File: config.mk
export PLATFORM = asap7
export DESIGN_NAME = matrix_mult_unit_flat
export DESIGN_NICKNAME = d
export VERILOG_FILES = /design/src/rtl/mat_pkg.sv /design/src/rtl/matrix_mult_unit_if.sv /design/src/rtl/mat_dot4.sv /design/src/rtl/matrix_mult_unit.sv /design/src/flat_wrapper.sv
export SDC_FILE = /design/constraint.sdc
export NUM_CORES = 2
export LEC_CHECK = 0
export ABC_AREA = 1
export ABC_CLOCK_PERIOD_IN_PS = 1680
export BUFFER_PORTS_ARGS = -buffer_cell BUFx4_ASAP7_75t_R
export CORE_MARGIN = 1
export CORE_UTILIZATION = 45
export CORNER = TC
export CTS_BUF_LIST = BUFx4_ASAP7_75t_R BUFx8_ASAP7_75t_R
export DETAILED_ROUTE_END_ITERATION = 12
export GPL_ROUTABILITY_DRIVEN = 0
export HOLD_SLACK_MARGIN = 12.0
export SYNTH_ARGS = -nofsm -noshare
export SYNTH_HDL_FRONTEND = slang
export SYNTH_SLANG_ARGS = --single-unit
File: constraint.sdc
# times in ps, capacitances in fF
create_clock -name clk -period 1680 [get_ports clk]
set_input_delay 84 -clock clk [delete_from_list [all_inputs] [get_ports clk]]
set_output_delay 84 -clock clk [all_outputs]
set_load 0.5 [all_outputs]
File: src/rtl/mat_pkg.sv
// Shared constants, FSM state type and element access for the 4x4 matrix multiplier.
package mat_pkg;

    localparam int DATA_W = 16;
    localparam int DIM    = 4;
    localparam int MAT_W  = DIM * DIM * DATA_W;
    localparam int ROW_W  = DIM * DATA_W;
    localparam int IDX_W  = $clog2(DIM * DIM);

    typedef enum logic [2:0] {
        ST_IDLE,
        ST_LOAD,
        ST_COMP,
        ST_DONE,
        ST_HOLD
    } state_t;

    // Element [row][col] of a row-major packed matrix.
    function automatic logic [DATA_W-1:0] elem(input logic [MAT_W-1:0] mat,
                                               input logic [1:0] row,
                                               input logic [1:0] col);
        return mat[(int'(row) * DIM + int'(col)) * DATA_W +: DATA_W];
    endfunction

endpackage

File: src/rtl/matrix_mult_unit_if.sv
// Request/response bus between the execution engine and the matrix unit.
interface matrix_mult_unit_if;
    import mat_pkg::*;

    logic             enable;
    logic             RW;
    logic             matDecide;
    logic [MAT_W-1:0] dataInBus;
    logic [MAT_W-1:0] dataOut;
    logic             fleg;
    logic             busy;

    modport master (
        output enable, RW, matDecide, dataInBus,
        input  dataOut, fleg, busy
    );

    modport slave (
        input  enable, RW, matDecide, dataInBus,
        output dataOut, fleg, busy
    );

endinterface

File: src/rtl/mat_dot4.sv
// Combinational dot product of one row and one column, truncated to DATA_W bits.
module mat_dot4
    import mat_pkg::*;
(
    input  logic [ROW_W-1:0]  i_row,
    input  logic [ROW_W-1:0]  i_col,
    output logic [DATA_W-1:0] o_sum
);

    // Multiply-accumulate across the lanes; all arithmetic wraps at DATA_W bits.
    always_comb begin
        o_sum = '0;
        for (int k = 0; k < DIM; k++) begin
            o_sum = o_sum + i_row[k*DATA_W +: DATA_W] * i_col[k*DATA_W +: DATA_W];
        end
    end

endmodule

File: src/rtl/matrix_mult_unit.sv
// 4x4 matrix multiply stage: operand writes, then one product element per clock.
//
// state | meaning
// IDLE  | waiting for an enable request
// LOAD  | operand captured, completion pulse
// COMP  | computing element idx of A x B
// DONE  | product published to dataOut, completion pulse
// HOLD  | waiting for enable to drop before the next request
module matrix_mult_unit
    import mat_pkg::*;
(
    input  logic              clk,
    input  logic              RESET,
    matrix_mult_unit_if.slave bus
);

    localparam logic [IDX_W-1:0] IDX_LAST = IDX_W'(DIM * DIM - 1);

    state_t            r_state;
    state_t            w_state_nxt;
    logic [IDX_W-1:0]  r_idx;
    logic [MAT_W-1:0]  r_mat_a;
    logic [MAT_W-1:0]  r_mat_b;
    logic [MAT_W-1:0]  r_acc;
    logic [MAT_W-1:0]  r_dout;
    logic [MAT_W-1:0]  w_acc_nxt;
    logic [ROW_W-1:0]  w_row;
    logic [ROW_W-1:0]  w_col;
    logic [DATA_W-1:0] w_dot;
    logic              w_accept;

    assign w_accept = (r_state == ST_IDLE) && bus.enable;

    // State register.
    always_ff @(posedge clk) begin
        if (RESET) begin
            r_state <= ST_IDLE;
        end else begin
            r_state <= w_state_nxt;
        end
    end

    // Next-state decode; a held enable parks the unit in HOLD.
    always_comb begin
        w_state_nxt = r_state;
        case (r_state)
            ST_IDLE: if (bus.enable) w_state_nxt = bus.RW ? ST_LOAD : ST_COMP;
            ST_LOAD: w_state_nxt = ST_HOLD;
            ST_COMP: if (r_idx == IDX_LAST) w_state_nxt = ST_DONE;
            ST_DONE: w_state_nxt = ST_HOLD;
            ST_HOLD: if (!bus.enable) w_state_nxt = ST_IDLE;
            default: w_state_nxt = ST_IDLE;
        endcase
    end

    // Select row idx/DIM of A and column idx%DIM of B for the current element.
    always_comb begin
        w_row = r_mat_a[r_idx[IDX_W-1:IDX_W/2] * ROW_W +: ROW_W];
        w_col = '0;
        for (int k = 0; k < DIM; k++) begin
            w_col[k*DATA_W +: DATA_W] = elem(r_mat_b, 2'(k), r_idx[IDX_W/2-1:0]);
        end
    end

    mat_dot4 u_dot (
        .i_row (w_row),
        .i_col (w_col),
        .o_sum (w_dot)
    );

    // Accumulator with the current element merged in, so the last element
    // reaches dataOut on the same edge as the other fifteen.
    always_comb begin
        w_acc_nxt = r_acc;
        w_acc_nxt[r_idx * DATA_W +: DATA_W] = w_dot;
    end

    // Operand capture, element accumulation and product publication.
    always_ff @(posedge clk) begin
        if (RESET) begin
            r_mat_a <= '0;
            r_mat_b <= '0;
            r_acc   <= '0;
            r_dout  <= '0;
            r_idx   <= '0;
        end else begin
            if (w_accept) begin
                r_idx <= '0;
                if (bus.RW) begin
                    if (bus.matDecide) r_mat_b <= bus.dataInBus;
                    else               r_mat_a <= bus.dataInBus;
                end
            end
            if (r_state == ST_COMP) begin
                r_acc <= w_acc_nxt;
                r_idx <= r_idx + 1'b1;
                if (r_idx == IDX_LAST) r_dout <= w_acc_nxt;
            end
        end
    end

    assign bus.dataOut = r_dout;
    assign bus.fleg    = (r_state == ST_LOAD) || (r_state == ST_DONE);
    assign bus.busy    = (r_state == ST_LOAD) || (r_state == ST_COMP) || (r_state == ST_DONE);

endmodule
File: src/flat_wrapper.sv
// flat-port wrapper written by rule: the top's interface ports become plain ports
module matrix_mult_unit_flat import mat_pkg::*;
  (clk, RESET, bus_enable, bus_RW, bus_matDecide, bus_dataInBus, bus_dataOut, bus_fleg, bus_busy);
  matrix_mult_unit_if bus_i ();
  input  logic clk;
  input  logic RESET;
  input wire logic [$bits(bus_i.enable)-1:0] bus_enable;
  input wire logic [$bits(bus_i.RW)-1:0] bus_RW;
  input wire logic [$bits(bus_i.matDecide)-1:0] bus_matDecide;
  input wire logic [$bits(bus_i.dataInBus)-1:0] bus_dataInBus;
  output wire logic [$bits(bus_i.dataOut)-1:0] bus_dataOut;
  output wire logic [$bits(bus_i.fleg)-1:0] bus_fleg;
  output wire logic [$bits(bus_i.busy)-1:0] bus_busy;
  assign bus_i.enable = bus_enable;
  assign bus_i.RW = bus_RW;
  assign bus_i.matDecide = bus_matDecide;
  assign bus_i.dataInBus = bus_dataInBus;
  assign bus_dataOut = bus_i.dataOut;
  assign bus_fleg = bus_i.fleg;
  assign bus_busy = bus_i.busy;
  matrix_mult_unit u_core (.clk(clk), .RESET(RESET), .bus(bus_i));
endmodule
; After elaboration in Yosys (flattened, before gate mapping)
; Cells that the tools add are included.
[op_classes]
n_reduce_logical = 11
n_eq_ne = 8
bitwise_logic = 1
shift = 7
multipliers = 4
n_mux = 8
addsub = 8
[ops]
columns = operator, count
row1 = variable part select 256 x 32 -> 16 bit, 3
row2 = bitwise mux 256 bit, 1
row3 = variable shift 16 x 34 -> 256 bit (first input constant), 1
row4 = variable part select 16 x 34 -> 256 bit, 1
row5 = variable part select 256 x 7 -> 16 bit, 1
row6 = variable part select 256 x 9 -> 64 bit, 1
row7 = multiplier 16 x 16 -> 16 bit, 4
row8 = adder 16 bit, 3
row9 = negation 8 -> 34 bit, 1
row10 = one-hot mux 3 bit (4 select lines), 1
row11 = adder 4 x 2 -> 5 bit (first input constant), 2
row12 = two-way mux 3 bit, 3
row13 = AND reduction 3 bit, 3
row14 = two-way mux 4 bit, 2
row15 = == test 3 x 2 -> 1 bit (second input constant), 2
row16 = != test 2 bit (second input constant), 3
row17 = adder 3 x 2 -> 4 bit (first input constant), 1
row18 = adder 4 x 1 -> 4 bit (second input constant), 1
row19 = == test 4 bit (second input constant), 1
row20 = == test 3 x 1 -> 1 bit (second input constant), 1
row21 = == test 3 bit (second input constant), 1
row22 = logical NOT 3 bit, 1
row23 = logical OR 1 bit, 3
row24 = two-way mux 2 bit, 1
row25 = other kinds (5), 5
[word_totals]
out_inout_bits = 258
register_bits = 1031
in_bits = 261

; Logic depth before layout (Yosys ltp)
[depth]
word_depth = 8
ltp_mapped = 45
depth_no_buf = 40

; Modules after synthesis
; From an unflattened synthesis, not the netlist that was laid out.
[unflattened]
cells_unflattened = 8324
area_unflattened_um2 = 1042.907
[modules_own_cells]
columns = mod, cells_per_inst, seq_area_each_um2, instances, area_per_inst_um2
row1 = matrix_mult_unit, 6076, 295.974, 1, 800.923
row2 = mat_dot4, 2248, 0.000, 1, 241.984

; Least setup slack after synthesis
; No wires, ideal clock.
[synth_timing]
path_kind = register -> register
start = reg u_core.r_idx[0]
end = reg u_core.r_acc[15]
setup_time_ps = 21.1
synth_period_minus_slack_ps = 1265.1
arrival_ps = 1244.0
path_stages_with_launch = 46
path_buffers = 6
slack_ps = 414.9
path_cell_list = DFFHQNx1 BUFx12f INVx5 NOR2x2 BUFx12f BUFx12f BUFx3 AOI22x1 OA211x2 BUFx2 NOR2x1 FAx1 INVx1 FAx1 INVx1 FAx1 INVx1 FAx1 [... 10 more ...] INVx1 FAx1 NOR2x1 INVx1 OA211x2 AOI21x1 AO21x1 AO21x1 AND2x2 AO21x1 XOR2x2 XOR2x1 INVx1 OAI21x1 NAND2x2 BUFx6f AOI21x1 AOI21x1
[synth_via]
elab_chain_len = 8
[synth_lines]
columns = element, line_no
row1 = start: declaration, matrix_mult_unit.sv:21  ; logic [IDX_W-1:0] r_idx;
row2 = start signal: assignment, matrix_mult_unit.sv:96  ; r_idx <= r_idx + 1'b1;
row3 = adder 3 x 2 -> 4 bit, mat_pkg.sv:22  ; return mat[(int'(row) * DIM + int'(col)) * DATA_W +: DATA_W];
row4 = variable part select 256 x 32 -> 16 bit, mat_pkg.sv:22
row5 = multiplier 16 x 16 -> 16 bit, mat_dot4.sv:14  ; o_sum = o_sum + i_row[k*DATA_W +: DATA_W] * i_col[k*DATA_W +: DATA_W];
row6 = adder 16 bit (3 in a row), mat_dot4.sv:14
row7 = variable part select 16 x 34 -> 256 bit, matrix_mult_unit.sv:75  ; w_acc_nxt[r_idx * DATA_W +: DATA_W] = w_dot;
row8 = bitwise mux 256 bit *, matrix_mult_unit.sv:75
row9 = end signal: assignment, matrix_mult_unit.sv:95  ; r_acc <= w_acc_nxt;
row10 = end: declaration, matrix_mult_unit.sv:24  ; logic [MAT_W-1:0] r_acc;
; Mark *: on every way between the ends. The rest lies on a longest branch, timed or not.
; A chain may end at the register's enable or synchronous reset.

; Final worst setup path
[layout_timing]
start = reg u_core.r_idx[2]
end = reg u_core.r_acc[191]
[layout_via]
elab_chain_len = 7
[layout_lines]
columns = element, line_no
row1 = variable part select 256 x 9 -> 64 bit, matrix_mult_unit.sv:58  ; w_row = r_mat_a[r_idx[IDX_W-1:IDX_W/2] * ROW_W +: ROW_W];
row2 = multiplier 16 x 16 -> 16 bit, mat_dot4.sv:14
row3 = adder 16 bit (3 in a row), mat_dot4.sv:14
row4 = variable part select 16 x 34 -> 256 bit, matrix_mult_unit.sv:75
row5 = bitwise mux 256 bit *, matrix_mult_unit.sv:75
; Marked as above.

==> reports/results.tsv <==
metric	value	unit
grt_pass1_vias	59800	
cts.clk_slew.worst_paths	16	ps
arrival	1647	ps
netlist.area_leader.share	0.314	
n_antenna_cell	0	
yosys_warnings	1	
crit_slowest_cell	FAx1	
status	finished, violations left	
design_area	1010	um^2
dp_hpwl	21000	um
cts_setup_buffers	0	
synth_area_leaders	DFFHQNx1, NAND2x1, FAx1, INVx1, OA211x2	
worstMarginPinSlew	410	ps
initial_core_util	0.452	
cts.sinks	1015	
ctsResizeCount	0	
critPathBufInv	8	
core-area	2080	um^2
layout_min_cycle_time	1560	ps
htreeDepth	3	
dp_slack	162	ps
crit_required	1767	ps
viasPerCell	7.77	
fin_ws	120	ps
place_inst	8478	
fill_cells	11100	
critPathLaunchType	register	
port_buffers	518	
ys_types	44	
dr.pass1.iters	5	
drv_slew	161	
powerDensity	1980	nW/um^2
dpl-instance-area	974	um^2
path_class	reg -> reg	
dieArea	2280	um^2
cts_root_buf	BUFx8	
worstPathMaxFanout	44	
cts_hold_buf	2	
cpMostUsedCell	FAx1	
die_w	47.7	um
wl_per_cell	3.16	um
synth_cells	7977	
ant_nets	0	
nNetsFinal	8814	
synth_most_common_cell	INVx1	
netlist_area	941	um^2
insertion_delay	113	ps
cp_top_family	adder cells	
drive_gt1_frac	0.286	
drt_iter0_drc	1730	
cts_buffers	121	
cap_violations	0	
setup_viol	0	
rsz0062_at_grt	no	
max_freq	641	MHz
slew_headroom	-0.281	
total_leakage_power	1020	nW
ys_ff_latch	1015	
gr-total-overflow	0	
grt_max_degree	215	
clock_path_buffers	3	
syn-num-nets	8608	
drt_wl_total	27500	um
area_delta_synth_final	7.07	%
timing.hold.ws	31.7	ps
stdcell_count	8692	
drc_errors	0	
vias	67500	
fin_total_pwr	1.99	mW
synthFlopType	DFFHQNx1	
avgSynthCellArea	0.118	um^2
ys_seq_area_frac	0.314	
critPathMaxStageDelay	100	ps
cp-end-kind	register	
fin_util	0.484	
cts_tree	built	
io_pins	519	
die_h	47.7	um
timing.setup.tns	0	ps
hp-class	in -> reg	
synthTopCellsByCount	INVx1, DFFHQNx1, NAND2x1, AO21x1, OA211x2	
fin_skew	11.0	ps
vdd_drop_max	1.00	mV
synthArstFlopShare	0	
grtUsageTotal	0.141	
yosysTopAreaCell	DFFHQNx1	
grt_pass1_wl	38900	um
violations	max-slew violations	
hold_viol_final	0	
period_share	0.928	
placementRows	169	
layout make-up:
| class | count | area (um^2) | area share |
|---|---|---|---|
| Multi-Input combinational cell | 4765 | 530 | 0.526 |
| Sequential cell | 1015 | 296 | 0.294 |
| Inverter | 1681 | 74.1 | 0.0735 |
| Timing Repair Buffer | 599 | 62.4 | 0.0619 |
| Clock buffer | 190 | 30.5 | 0.0302 |
| Tap cell | 423 | 12.3 | 0.0122 |
| Clock inverter | 19 | 2.38 | 0.00236 |
tightest hold or removal path, cell delays in order:
cell     delay (ps)
BUFx2            15
BUFx10           24
AO21x1           21
AOI21x1           8
cell families (layout without fill, tap and decap cells):
family / Yosys count / count (layout) / share of synthesized area
compound gates: 2131 / 2131 / 0.244
fa+ha+maj: 375 / 375 / 0.0809
flops: 1015 / 1015 / 0.314
buf+inv: 2197 / 2489 / 0.122
xor+xnor: 328 / 328 / 0.0562
simple gates: 1931 / 1931 / 0.183
registers in the layout (all words and copies together), names as in the netlist:
| register | cells |
|---|---|
| u_core.r_mat_b | 256 |
| u_core.r_state | 3 |
| u_core.r_acc | 240 |
| u_core.bus.dataOut | 256 |
| u_core.r_idx | 4 |
| u_core.r_mat_a | 256 |
final timing paths:
| path | from | end | slack (ps) | cells past startpoint |
|---|---|---|---|---|
| max | u_core.r_idx[2] | u_core.r_acc[191] | 120 | 31 |
| min | RESET | u_core.bus.dataOut[84] | 32 | 4 |
| max reg2reg | u_core.r_idx[2] | u_core.r_acc[191] | 120 | 31 |
| min reg2reg | u_core.bus.dataOut[246] | u_core.bus.dataOut[246] | 53 | 1 |
where the power goes:
part           switching (mW)  internal (mW)  total [mW]
Sequential             0.0325          0.818       0.851
Clock                   0.270          0.349       0.618
Combinational           0.329          0.193       0.523
per-layer routing:
layer / wire length, um / vias up / global-route usage
M1: - / 24400 / -
M2: 10100 / 38200 / 0.329
M6: 2 / 0 / 0
M7: 0 / - / 0
M4: 2960 / 522 / 0.0399
M3: 13700 / 4336 / 0.296
M5: 724 / 2 / 0.0225
layout by cell type, fill, tap and decap left out, drive strengths merged, types with 7 or more instances in the layout:
cell    instances
AND2          479
AND3           32
AO21          745
AO22            9
AO32           17
AOI21         450
AOI211          9
AOI22          67
BUF           789
DFFHQN       1015
FA            370
INV          1696
NAND2         887
NAND3          15
NOR2          493
NOR3            7
OA21          140
OA211         568
OAI21          63
OAI22          54
OR2             8
OR3             7
XNOR2          54
XOR2          274
Note: power is estimated with default switching activity, not from simulation.
